$ cat src/rtl/traffic_pkg.sv
// Shared definitions for the traffic-light subsystem: light codes used by the controller and
// the measurement FSM states of the ultrasonic vehicle detector.
package traffic_pkg;

  localparam logic [1:0] LightRed    = 2'd0;
  localparam logic [1:0] LightYellow = 2'd1;
  localparam logic [1:0] LightGreen  = 2'd2;

  typedef enum logic [2:0] {
    StIdle,
    StTrig,
    StWaitRise,
    StMeasure,
    StHoldoff
  } det_state_e;

endpackage

$ cat src/rtl/echo_sync.sv
// Brings the asynchronous sensor echo into the clk domain and flags its edges.
module echo_sync (
  input  logic clk,
  input  logic rst,
  input  logic echo_i,
  output logic level_o,
  output logic rise_o,
  output logic fall_o
);

  logic sync1_q, sync1_d;
  logic sync2_q, sync2_d;
  logic dly_q, dly_d;

  always_comb begin
    sync1_d = echo_i;
    sync2_d = sync1_q;
    dly_d   = sync2_q;
  end

  always_ff @(posedge clk) begin
    if (rst) begin
      sync1_q <= 1'b0;
      sync2_q <= 1'b0;
      dly_q   <= 1'b0;
    end else begin
      sync1_q <= sync1_d;
      sync2_q <= sync2_d;
      dly_q   <= dly_d;
    end
  end

  assign level_o = sync2_q;
  assign rise_o  = sync2_q & ~dly_q;
  assign fall_o  = ~sync2_q & dly_q;

endmodule

$ cat src/rtl/ultrasonic_vehicle_detector.sv
// Periodically pings an ultrasonic sensor, times the echo, and filters hit/miss results
// into a clean car_present level for the traffic light controller.
module ultrasonic_vehicle_detector
  import traffic_pkg::*;
#(
  parameter int unsigned CNT_W        = 22,
  parameter int unsigned TRIG_CYCLES  = 500,
  parameter int unsigned RISE_TIMEOUT = 50000,
  parameter int unsigned ECHO_MAX     = 1000000,
  parameter int unsigned PERIOD       = 3000000,
  parameter int unsigned THRESH       = 150000,
  parameter int unsigned HIT_COUNT    = 3,
  parameter int unsigned MISS_COUNT   = 3
) (
  input  logic             clk,
  input  logic             rst,
  input  logic             enable,
  input  logic             echo,
  output logic             trig,
  output logic             car_present,
  output logic [CNT_W-1:0] echo_width,
  output logic             width_valid,
  output logic             timeout
);

  localparam logic [CNT_W-1:0] TrigLast   = CNT_W'(TRIG_CYCLES - 1);
  localparam logic [CNT_W-1:0] RiseLast   = CNT_W'(RISE_TIMEOUT - 1);
  localparam logic [CNT_W-1:0] EchoMax    = CNT_W'(ECHO_MAX);
  localparam logic [CNT_W-1:0] PeriodLast = CNT_W'(PERIOD - 1);
  localparam logic [CNT_W-1:0] Thresh     = CNT_W'(THRESH);
  localparam logic [CNT_W-1:0] HitMax     = CNT_W'(HIT_COUNT);
  localparam logic [CNT_W-1:0] MissMax    = CNT_W'(MISS_COUNT);
  localparam logic [CNT_W-1:0] One        = CNT_W'(1);

  logic echo_level, echo_rise, echo_fall;

  echo_sync u_echo_sync (
    .clk     (clk),
    .rst     (rst),
    .echo_i  (echo),
    .level_o (echo_level),
    .rise_o  (echo_rise),
    .fall_o  (echo_fall)
  );

  det_state_e       state_q, state_d;
  logic [CNT_W-1:0] period_cnt_q, period_cnt_d;
  logic [CNT_W-1:0] wait_cnt_q, wait_cnt_d;
  logic [CNT_W-1:0] width_cnt_q, width_cnt_d;
  logic [CNT_W-1:0] hit_cnt_q, hit_cnt_d;
  logic [CNT_W-1:0] miss_cnt_q, miss_cnt_d;
  logic [CNT_W-1:0] echo_width_q, echo_width_d;
  logic             trig_q, trig_d;
  logic             car_present_q, car_present_d;
  logic             width_valid_q, width_valid_d;
  logic             timeout_q, timeout_d;
  logic             hit, miss;

  always_comb begin
    state_d       = state_q;
    period_cnt_d  = period_cnt_q + One;
    wait_cnt_d    = wait_cnt_q;
    width_cnt_d   = width_cnt_q;
    echo_width_d  = echo_width_q;
    trig_d        = 1'b0;
    width_valid_d = 1'b0;
    timeout_d     = 1'b0;
    hit           = 1'b0;
    miss          = 1'b0;

    unique case (state_q)
      StIdle: begin
        period_cnt_d = '0;
        if (enable) begin
          state_d = StTrig;
          trig_d  = 1'b1;
        end
      end
      StTrig: begin
        trig_d = 1'b1;
        if (period_cnt_q == TrigLast) begin
          trig_d     = 1'b0;
          state_d    = StWaitRise;
          wait_cnt_d = '0;
        end
      end
      StWaitRise: begin
        wait_cnt_d = wait_cnt_q + One;
        if (echo_rise) begin
          state_d     = StMeasure;
          width_cnt_d = One;
        end else if (wait_cnt_q == RiseLast) begin
          timeout_d = 1'b1;
          miss      = 1'b1;
          state_d   = StHoldoff;
        end
      end
      StMeasure: begin
        // A fall on the same cycle the cap is reached still yields a valid width.
        if (echo_fall) begin
          echo_width_d  = width_cnt_q;
          width_valid_d = 1'b1;
          hit           = (width_cnt_q < Thresh);
          miss          = ~(width_cnt_q < Thresh);
          state_d       = StHoldoff;
        end else if (width_cnt_q == EchoMax) begin
          timeout_d = 1'b1;
          miss      = 1'b1;
          state_d   = StHoldoff;
        end else if (echo_level) begin
          width_cnt_d = width_cnt_q + One;
        end
      end
      StHoldoff: begin
        if (period_cnt_q == PeriodLast) begin
          state_d      = StTrig;
          trig_d       = 1'b1;
          period_cnt_d = '0;
        end
      end
      default: state_d = StIdle;
    endcase

    hit_cnt_d  = hit_cnt_q;
    miss_cnt_d = miss_cnt_q;
    if (hit) begin
      miss_cnt_d = '0;
      if (hit_cnt_q != HitMax) hit_cnt_d = hit_cnt_q + One;
    end
    if (miss) begin
      hit_cnt_d = '0;
      if (miss_cnt_q != MissMax) miss_cnt_d = miss_cnt_q + One;
    end

    car_present_d = car_present_q;
    if (hit_cnt_q == HitMax) begin
      car_present_d = 1'b1;
    end else if (miss_cnt_q == MissMax) begin
      car_present_d = 1'b0;
    end

    // Disabling abandons any in-flight measurement silently and forgets the filter history.
    if (!enable) begin
      state_d       = StIdle;
      period_cnt_d  = '0;
      wait_cnt_d    = '0;
      width_cnt_d   = '0;
      echo_width_d  = echo_width_q;
      trig_d        = 1'b0;
      width_valid_d = 1'b0;
      timeout_d     = 1'b0;
      hit_cnt_d     = '0;
      miss_cnt_d    = '0;
      car_present_d = 1'b0;
    end
  end

  always_ff @(posedge clk) begin
    if (rst) begin
      state_q       <= StIdle;
      period_cnt_q  <= '0;
      wait_cnt_q    <= '0;
      width_cnt_q   <= '0;
      hit_cnt_q     <= '0;
      miss_cnt_q    <= '0;
      echo_width_q  <= '0;
      trig_q        <= 1'b0;
      car_present_q <= 1'b0;
      width_valid_q <= 1'b0;
      timeout_q     <= 1'b0;
    end else begin
      state_q       <= state_d;
      period_cnt_q  <= period_cnt_d;
      wait_cnt_q    <= wait_cnt_d;
      width_cnt_q   <= width_cnt_d;
      hit_cnt_q     <= hit_cnt_d;
      miss_cnt_q    <= miss_cnt_d;
      echo_width_q  <= echo_width_d;
      trig_q        <= trig_d;
      car_present_q <= car_present_d;
      width_valid_q <= width_valid_d;
      timeout_q     <= timeout_d;
    end
  end

  assign trig        = trig_q;
  assign car_present = car_present_q;
  assign echo_width  = echo_width_q;
  assign width_valid = width_valid_q;
  assign timeout     = timeout_q;

endmodule

$ cat config.mk
export PLATFORM = ihp-sg13g2
export DESIGN_NAME = ultrasonic_vehicle_detector
export DESIGN_NICKNAME = d
export VERILOG_FILES = /design/src/rtl/traffic_pkg.sv /design/src/rtl/echo_sync.sv /design/src/rtl/ultrasonic_vehicle_detector.sv
export SDC_FILE = /design/constraint.sdc
export NUM_CORES = 1
export LEC_CHECK = 0
export BUFFER_PORTS_ARGS = -buffer_cell sg13g2_buf_4
export CORE_AREA = 20 20 166 241
export DETAILED_ROUTE_END_ITERATION = 7
export DIE_AREA = 0 0 186 261
export PLACE_DENSITY = 0.61
export SYNTH_ARGS = -nofsm -noshare
export SYNTH_HDL_FRONTEND = slang
export SYNTH_SLANG_ARGS = --single-unit
$ cat constraint.sdc
create_clock -name clk -period 4.66 [get_ports clk]
set_clock_uncertainty 0.1 [all_clocks]
set_input_delay 0.233 -clock clk [delete_from_list [all_inputs] [get_ports clk]]
set_output_delay 0.233 -clock clk [all_outputs]
set_load 0.02 [all_outputs]
==> flow_metrics.tcl, run 1 <==
set metrics [dict create \
    layout-drive-gt1-share 0.0831 \
    overflow 0 \
    post_synth_design_cell_area_mm2 0.0141 \
    insertion_delay_ps 370 \
    hold_ws_ps 86.9 \
    antennaDiodeCount 0 \
    metal2_global_route_usage 0.178 \
    worst_setup_hold_path_clk_slew_ps 30 \
    critPathMaxStageDelay_ps 350 \
    htree_num_levels 5 \
    setup-tns-final_ps 0 \
    core-area_mm2 0.0313 \
    groute.layer.metal3.usage 0.0982 \
    post_cts_resized 0 \
    max-slew-margin-rel 0.820 \
    violations "fanout limit" \
    path_class "flip-flop to flip-flop" \
    worst_case_setup_margin_in_the_final_layout_ps 2560 \
    rsz0062_at_grt "false" \
    crit_slowest_cell "nand4_1" \
    vias 6106 \
    grt_usage 0.0671 \
    result_of_the_run "finished, violations left" \
    cpMostUsedCell "o21ai_1" \
    final-seq-area_mm2 0.00696 \
    max_cap_viol_count 0 \
    synth_area_leaders "dfrbpq_1 (49%), nor2_1 (6.2%), nand2_1 (4.5%)" \
    first_pass_grt_wire_length_mm 38.5 \
    num_io_pins 30 \
    drc 0 \
    wl_mm 23.3 \
    die_extent_in_y_um 261 \
    multiInputGateArea_mm2 0.00631 \
    synth.distinct_cells 36 \
    grt_antenna_before_repair 0 \
    grt_pass1_vias 6197 \
    sequential_to_total_area_share_from_yosys_stat 0.493 \
    setup_viol_count_final 0 \
    filler_cell_count 1815 \
    post_detail_place_hpwl_mm 17.0 \
    floorplan.rows 57 \
    die_area_mm2 0.0485 \
    first_pass_iters 5 \
    critical_path.startpoint_type "flip-flop" \
    tapCellCount 0 \
    die_w_um 186 \
    fanout_violations 1 \
    post_synth.cell_area_avg_um2 16.0 \
    final_cell_count_no_fill 1083 \
    metal4_wirelength_um 373 \
    worst_ep_arrival_time_ps 2250 \
    area_delta_synth_final_pct 18.6 \
    numCtsBuffers 49 \
    totalPowerFinal_mw 3.19 \
    worst-slew-pin-transition_ps 450 \
    critical_path_capture_point_type "flip-flop" \
    fmax_mhz 477 \
    drv_slew 0 \
    yosys_reg_bits 142 \
    metal3RoutedLength_mm 9.54 \
    yosys_warnings 1 \
    post_synth_top_area_share 0.493 \
    cts.sink_count 142 \
    min_period_over_period 0.450 \
    postSynth.topFlopCell "dfrbpq_1" \
    metal2_length_mm 13.4 \
    min_path_type "input port to flip-flop" \
    routed_via_density 5.64 \
    initial_utilization 0.451 \
    cell_by_cell_trace_of_the_critical_path "nand4_1 -> or4_1 -> o21ai_1 -> o21ai_1 -> buf_1 -> nor3_1 -> mux2_1" \
    place_inst 1017 \
    cp.required_ps 4810 \
    synthCells 882 \
    max-vdd-ir-drop_v 0.00199 \
    clock_path_buffers 3 \
    detail_route.iter0.violations 303 \
    post-route-min-period_ps 2100 \
    ant_nets 0 \
    synth_top_cell_by_area "dfrbpq_1" \
    grt_util_metal4 0.000271 \
    port_buffers 29 \
    busiest_layer "Metal2" \
    critPathMaxFanout 8 \
    finalHoldViolCount 0 \
    largest_net_degree_at_the_start_of_global_routing 17 \
    routabilityCongestion 0.475 \
    finish.net_count 1075 \
    power.density_mw_per_mm2 191 \
    p_leak_nw 982 \
    postCtsSetupRepairBufs 0 \
    tritoncts "built" \
    clock_tree.root_cell "buf_8" \
    minimum_setup_slack_after_placement_ps 2600 \
    routedWlPerCell_um 21.5 \
]
through the flow:
step	instance area (um2)	util
finish	16700	0.534
CTS	16700	0.534
detailed placement	15100	0.482
floorplan	15100	-
global route	16700	0.534
global placement	15100	0.482
cells in the final DEF, fill, tap and decap left out, types with 6 or more instances in the layout:
master,synthesis,routed
nand4_1,27,27
or2_1,8,8
nor4_1,22,22
nand2_1,88,88
dfrbpq_1,142,142
buf_4,12,29
buf_1,37,40
nand3_1,51,51
mux2_1,15,15
nor3_1,19,19
buf_8,4,33
o21ai_1,46,46
inv_1,21,35
and4_1,15,15
and3_1,14,14
xor2_1,44,44
and2_1,35,35
nor2b_1,10,10
nand2b_1,11,11
buf_16,0,16
or4_1,8,8
xnor2_1,16,16
a21oi_1,64,64
nand3b_1,6,6
nor2_1,120,120
tiehi,1,142
kinds of logic (layout without fill, tap and decap cells):
kind of cell           Yosys count  in the layout  share of synthesized area
flip-flops                     142            142                      0.493
buffers and inverters           96            156                     0.0603
XOR/XNOR                        60             60                     0.0617
AO/OA/AOI/OAI                  119            119                     0.0784
other                            1            142                   0.000514
multiplexers                    15             15                     0.0193
AND/OR/NAND/NOR                449            449                      0.287
metal layers:
| metal | part of all wire | up-vias |
|---|---|---|
| Metal1 | - | 3353 |
| Metal2 | 0.57 | 2665 |
| Metal3 | 0.41 | 86 |
| Metal4 | 0.016 | 2 |
| Metal5 | 0.00021 | - |
cell type report:
cell class,instances,share of cell area
sequential,142,0.415
clock buffer,49,0.0898
clock inverter,14,0.00455
tie,142,0.0615
inverter,21,0.00682
multi-input combinational,643,0.377
timing repair buffer,72,0.0454
state kept, by name, indices dropped and copies added (netlist names), 3 cells and up:
| name | count |
|---|---|
| hit_cnt_q | 22 |
| period_cnt_q | 22 |
| state_q | 3 |
| width_cnt_q | 22 |
| miss_cnt_q | 22 |
| echo_width | 22 |
| wait_cnt_q | 22 |
worst max-delay path: cells and delay by family (launching register included):
family	cells	cell delay (ps)
AND/OR/NAND/NOR	3	810
buffers and inverters	1	190
flip-flops	1	210
AO/OA/AOI/OAI	2	480
multiplexers	1	190
cell usage after synthesis (8+ instances only):
master	number
and4_1	15
xor2_1	44
a21oi_1	64
or2_1	8
dfrbpq_1	142
xnor2_1	16
o21ai_1	46
nor2_1	120
nor2b_1	10
nand3_1	51
nor3_1	19
nand2b_1	11
or4_1	8
buf_4	12
nand2_1	88
buf_2	22
mux2_1	15
nand4_1	27
and2_1	35
inv_1	21
nor4_1	22
buf_1	37
and3_1	14
where the power goes:
group	internal (mW)	total, mW	switching, mW
combinational	0.0123	0.0507	0.0383
clock	1.03	1.49	0.458
sequential	1.65	1.66	0.00179
total	2.69	3.19	0.498
what timing repair did:
item / CTS / global route
setup endpoints to repair: 0 / 0
endpoints found under the hold margin: 3 / 0
hold buffers: 3 / 0
final timing paths:
kind                                                      from                        endpoint  slack, ps  cells after the start
worst max-delay path                wait_cnt_q[2]$_SDFFE_PP0P_       miss_cnt_q[21]$_SDFF_PP0_       2560                      7
worst min-delay path                                    enable         state_q[0]$_SDFFE_PP0P_         90                      3
worst max register to register      wait_cnt_q[2]$_SDFFE_PP0P_       miss_cnt_q[21]$_SDFF_PP0_       2560                      7
worst min register to register  u_echo_sync.sync1_q$_SDFF_PP0_  u_echo_sync.level_o$_SDFF_PP0_        160                      1
Power figures use the tool's default switching activity.
==> run 2, diff against run 1 <==
==> constraint.sdc (replaced) <==
create_clock -name clk -period 2.1 [get_ports clk]
set_clock_uncertainty 0.1 [all_clocks]
set_input_delay 0.105 -clock clk [delete_from_list [all_inputs] [get_ports clk]]
set_output_delay 0.105 -clock clk [all_outputs]
set_load 0.02 [all_outputs]
==> run 2 against run 1 <==
Net effect:
- the run still ends with fanout limit unresolved
- sequential power is 120% higher
- routed wire length is 2.4% higher
- first-iteration DRC count is 14% lower
- largest power group unchanged
- combinational power is 120% higher
- register-to-register slack worse by 2300 ps
- sequential share of layout area is 0.24 points lower
- non-clock buffer count is 13 higher
- final cell count is 1.2% higher
- critical path depth is 2 higher
==> flow_metrics.tcl, run 2 (synthesis gave the netlist of run 1 again) <==
set metrics [dict create \
    metal2_length_mm 13.8 \
    htree_num_levels 5 \
    layout_common_cells "dfrbpq_1 (142), tiehi (142), nor2_1 (120)" \
    fanout_violations 1 \
    post-route-min-period_ps 1830 \
    place_inst 1030 \
    p_leak_nw 983 \
    post_detail_place_hpwl_mm 17.7 \
    finalHoldViolCount 0 \
    result_of_the_run "finished, violations left" \
    final-seq-area_mm2 0.00696 \
    setup-tns-final_ps 0 \
    port_buffers 29 \
    minimum_setup_slack_after_placement_ps 301 \
    num_io_pins 30 \
    grt_antenna_before_repair 0 \
    routedWlPerCell_um 21.8 \
    overflow 0 \
    floorplan.rows 57 \
    post_dp_cell_area_mm2 0.0152 \
    final_cell_count_no_fill 1096 \
    routabilityCongestion 0.474 \
    detail_route.iter0.violations 261 \
    multiInputGateArea_mm2 0.00631 \
    cts.sink_count 142 \
    antennaDiodeCount 0 \
    wl_mm 23.9 \
    area_delta_synth_final_pct 19.3 \
    power.density_mw_per_mm2 419 \
    die_area_mm2 0.0485 \
    min_period_over_period 0.870 \
    vias 6207 \
    critical_path_capture_point_type "flip-flop" \
    violations "fanout limit" \
    path_class "flip-flop to flip-flop" \
    max_cap_viol_count 0 \
    drc 0 \
    max-vdd-ir-drop_v 0.00352 \
    tapCellCount 0 \
    drv_slew 0 \
    insertion_delay_ps 370 \
    core-area_mm2 0.0313 \
    metal4_wirelength_um 455 \
    min_path_type "input port to flip-flop" \
    worst_case_setup_margin_in_the_final_layout_ps 272 \
    layout-drive-gt1-share 0.0830 \
    first_pass_iters 4 \
    grt_pass1_vias 6335 \
    filler_cell_count 1785 \
    metal3RoutedLength_mm 9.63 \
    cp.required_ps 2250 \
    die_w_um 186 \
    worst_setup_hold_path_clk_slew_ps 30 \
    post_route_utilization 0.538 \
    max-slew-margin-rel 0.808 \
    setup_viol_count_final 0 \
    first_pass_grt_wire_length_mm 39.4 \
    grt_usage 0.0690 \
    finalInstanceArea_mm2 0.0168 \
    clock_tree.root_cell "buf_8" \
    clock_path_buffers 3 \
    fmax_mhz 547 \
    worst-slew-pin-transition_ps 483 \
    numCtsBuffers 49 \
    finish.net_count 1088 \
    tritoncts "built" \
    rsz0062_at_grt "false" \
    die_extent_in_y_um 261 \
    critPathMaxFanout 8 \
    initial_utilization 0.451 \
    ant_nets 0 \
    largest_net_degree_at_the_start_of_global_routing 17 \
    worst_ep_arrival_time_ps 1980 \
    routed_via_density 5.66 \
    critical_path.startpoint_type "flip-flop" \
]
run 2: power by group:
| group | switching (mW) | internal (mW) |
|---|---|---|
| Combinational | 0.0855 | 0.0282 |
| Clock | 0.982 | 2.28 |
| Sequential | 0.00425 | 3.67 |
run 2: worst max-delay path, cell delays in order (launching register included):
cell and delay [ps]:
dfrbpq_1 230, nor2b_2 140, nand4_1 160, or4_1 280
o21ai_1 160, o21ai_1 80, buf_1 160, buf_1 130
nor2b_1 90, mux2_1 170
run 2: path summary, 6_finish.rpt:
kind / endpoint / from / slack [ps] / cells after the start
hold reg to reg: u_echo_sync.level_o$_SDFF_PP0_ / u_echo_sync.sync1_q$_SDFF_PP0_ / 160 / 1
hold / removal: miss_cnt_q[9]$_SDFF_PP0_ / enable / 20 / 4
setup / recovery: miss_cnt_q[14]$_SDFF_PP0_ / wait_cnt_q[9]$_SDFFE_PP0P_ / 270 / 9
setup reg to reg: miss_cnt_q[14]$_SDFF_PP0_ / wait_cnt_q[9]$_SDFFE_PP0P_ / 270 / 9
run 2: through the flow:
stage	power [mW]	hold WS (ps)
6_report	7.05	18.8
4_1_cts	7.09	0.0929
3_3_place_gp	3.81	149
2_1_floorplan	3.79	95.1
5_1_grt	7.24	33.8
3_5_place_dp	3.81	151
run 2: metal layers:
metal | share of wire | track usage
Metal5 | 0 | 0
Metal4 | 0.019 | 0.000542
Metal3 | 0.40 | 0.102
Metal2 | 0.58 | 0.181
run 2: final cells by class:
cell class	count	share of cell area
clock buffers	49	0.0893
clock inverters	14	0.00452
inverters	21	0.00679
multi-input cells	643	0.374
flip-flops and latches	142	0.413
tie cells	142	0.0612
repair buffers	85	0.0508
run 2: repair_timing:
| item | in CTS | in global routing |
|---|---|---|
| hold endpoints to repair | 11 | 0 |
| hold buffers | 3 | 0 |
| setup buffers | 0 | 0 |
| gates resized for setup | 0 | 0 |
==> run 3, diff against run 2 <==
--- a/config.mk
+++ b/config.mk
@@ -5,8 +5,9 @@
 export SDC_FILE = /design/constraint.sdc
 export NUM_CORES = 1
 export LEC_CHECK = 0
-export BUFFER_PORTS_ARGS = -buffer_cell sg13g2_buf_4
+export BUFFER_PORTS_ARGS = -buffer_cell sg13g2_buf_2
 export CORE_AREA = 20 20 166 241
+export CTS_BUF_LIST = sg13g2_buf_8
 export DETAILED_ROUTE_END_ITERATION = 7
 export DIE_AREA = 0 0 186 261
 export PLACE_DENSITY = 0.61
==> run 3 against run 2 <==
Net effect:
- the run still ends with fanout limit unresolved
- via count down 0.64%
- clock-buffer cell count unchanged
- sequential share of layout area up 1.2 points
- final area down 2.9%
- register-to-register slack about the same
- combinational power about the same
- global-route usage down 0.14 points
- hold slack better by 5.2 ps
- first-iteration DRC count down 6.9%
- final cell count about the same
- largest cell class unchanged
- largest power group unchanged
==> flow_metrics.tcl, run 3 (synthesis gave the netlist of run 1 again) <==
set metrics [dict create \
    crit_slowest_cell "or2_1" \
    first_pass_grt_wire_length_mm 39.0 \
    post_cts_resized 0 \
    routabilityCongestion 0.475 \
    result_of_the_run "finished, violations left" \
    numCtsBuffers 49 \
    critPathMaxStageDelay_ps 250 \
    cellInternalPower_mw 5.42 \
    area_delta_synth_final_pct 15.8 \
    core-area_mm2 0.0313 \
    ant_nets 0 \
    power.density_mw_per_mm2 392 \
    routed_via_density 5.62 \
    layout-drive-gt1-share 0.0857 \
    cp.required_ps 2180 \
    total_switching_power_mw 0.982 \
    tritoncts "built" \
    critical_path.startpoint_type "flip-flop" \
    post_route_utilization 0.522 \
    metal4_wirelength_um 512 \
    grt_pass1_vias 6359 \
    worst_ep_arrival_time_ps 1900 \
    clock_power_share 0.408 \
    fmax_mhz 550 \
    cell_by_cell_trace_of_the_critical_path "or4_1 -> or3_1 -> nor4_1 -> or2_1 -> buf_1 -> nand4_1 -> xor2_1 -> nor2_1" \
    metal2_length_mm 13.7 \
    finalHoldViolCount 0 \
    max-slew-margin-rel 0.829 \
    metal3RoutedLength_mm 9.57 \
    routedWlPerCell_um 21.7 \
    rsz0062_at_grt "false" \
    largest_net_degree_at_the_start_of_global_routing 17 \
    combPwrFrac 0.018 \
    critical_path_capture_point_type "flip-flop" \
    finish.net_count 1089 \
    path_class "flip-flop to flip-flop" \
    min_path_type "input port to flip-flop" \
    max_cap_viol_count 0 \
    post_detail_place_hpwl_mm 17.9 \
    grt_antenna_before_repair 0 \
    vias 6167 \
    initial_utilization 0.451 \
    clock_path_buffers 3 \
    setup_viol_count_final 0 \
    overflow 0 \
    drv_slew 0 \
    floorplan.rows 57 \
    drc 0 \
    p_leak_nw 988 \
    num_io_pins 30 \
    post-route-min-period_ps 1820 \
    worst_setup_hold_path_clk_slew_ps 20 \
    die_area_mm2 0.0485 \
    tapCellCount 0 \
    hold_ws_ps 24.0 \
    insertion_delay_ps 310 \
    layout_common_cells "dfrbpq_1 (142), tiehi (142), nor2_1 (120)" \
    setup-tns-final_ps 0 \
    die_extent_in_y_um 261 \
    port_buffers 29 \
    critPathMaxFanout 8 \
    grt_usage 0.0677 \
    clock_tree.root_cell "buf_8" \
    max-vdd-ir-drop_v 0.00474 \
    power.switching_fraction 0.153 \
    htree_num_levels 5 \
    first_pass_iters 4 \
    violations "fanout limit" \
    fanout_violations 1 \
    die_w_um 186 \
    antennaDiodeCount 0 \
    worst-slew-pin-transition_ps 428 \
    min_period_over_period 0.866 \
    detail_route.iter0.violations 243 \
    wl_mm 23.8 \
    cts.sink_count 142 \
    power.sequential.fraction 0.574 \
]
run 3: power groups by stage:
stage	Sequential [mW]	Combinational [mW]	Clock, mW
2_1_floorplan	3.71	0.0832	0
3_3_place_gp	3.71	0.108	0
3_5_place_dp	3.71	0.108	0
4_1_cts	3.68	0.111	2.66
5_1_grt	3.67	0.132	2.79
6_report	3.68	0.114	2.62
run 3: per-layer routing:
| layer | track usage | part of all wire | vias to the layer above |
|---|---|---|---|
| Metal1 | - | - | 3380 |
| Metal5 | 0 | 0 | - |
| Metal2 | 0.178 | 0.58 | 2691 |
| Metal3 | 0.100 | 0.40 | 96 |
| Metal4 | 0 | 0.022 | 0 |
run 3: metrics by stage:
step	setup slack, ps	total power, mW	std cells	instance area (um2)
final	281	6.41	1097	16400
after global routing	95.5	6.60	1097	16400
after CTS	255	6.45	1097	16400
after detailed placement	272	3.81	1031	15100
after global placement	324	3.81	1031	15100
after floorplan	529	3.79	1023	15100
run 3: path summary, 6_finish.rpt:
kind	from	endpoint	slack (ps)	cells after the start
max	width_cnt_q[19]$_SDFFE_PP0P_	hit_cnt_q[5]$_SDFFE_PP0P_	280	8
min	enable	state_q[0]$_SDFFE_PP0P_	20	3
max reg2reg	width_cnt_q[19]$_SDFFE_PP0P_	hit_cnt_q[5]$_SDFFE_PP0P_	280	8
min reg2reg	u_echo_sync.sync1_q$_SDFF_PP0_	u_echo_sync.level_o$_SDFF_PP0_	160	1
run 3: cell type report:
type	instances	area, um2
fill	1874	15000
clock inverter	14	76.2
sequential	142	6960
tie	142	1030
multi-input combinational	643	6310
timing repair buffer	86	711
inverter	21	114
clock buffer	49	1160
run 3: repair_timing:
| item | 4_1_cts | 5_1_grt |
|---|---|---|
| hold buffers | 3 | 0 |
| hold endpoints to repair | 3 | 0 |
| setup buffers | 0 | 0 |
run 3: critical path: cells and delay by family, from the launching register on:
family | cells | cell delay [ps]
simple gates | 6 | 1040
flops | 1 | 220
buf+inv | 1 | 200
xor+xnor | 1 | 130
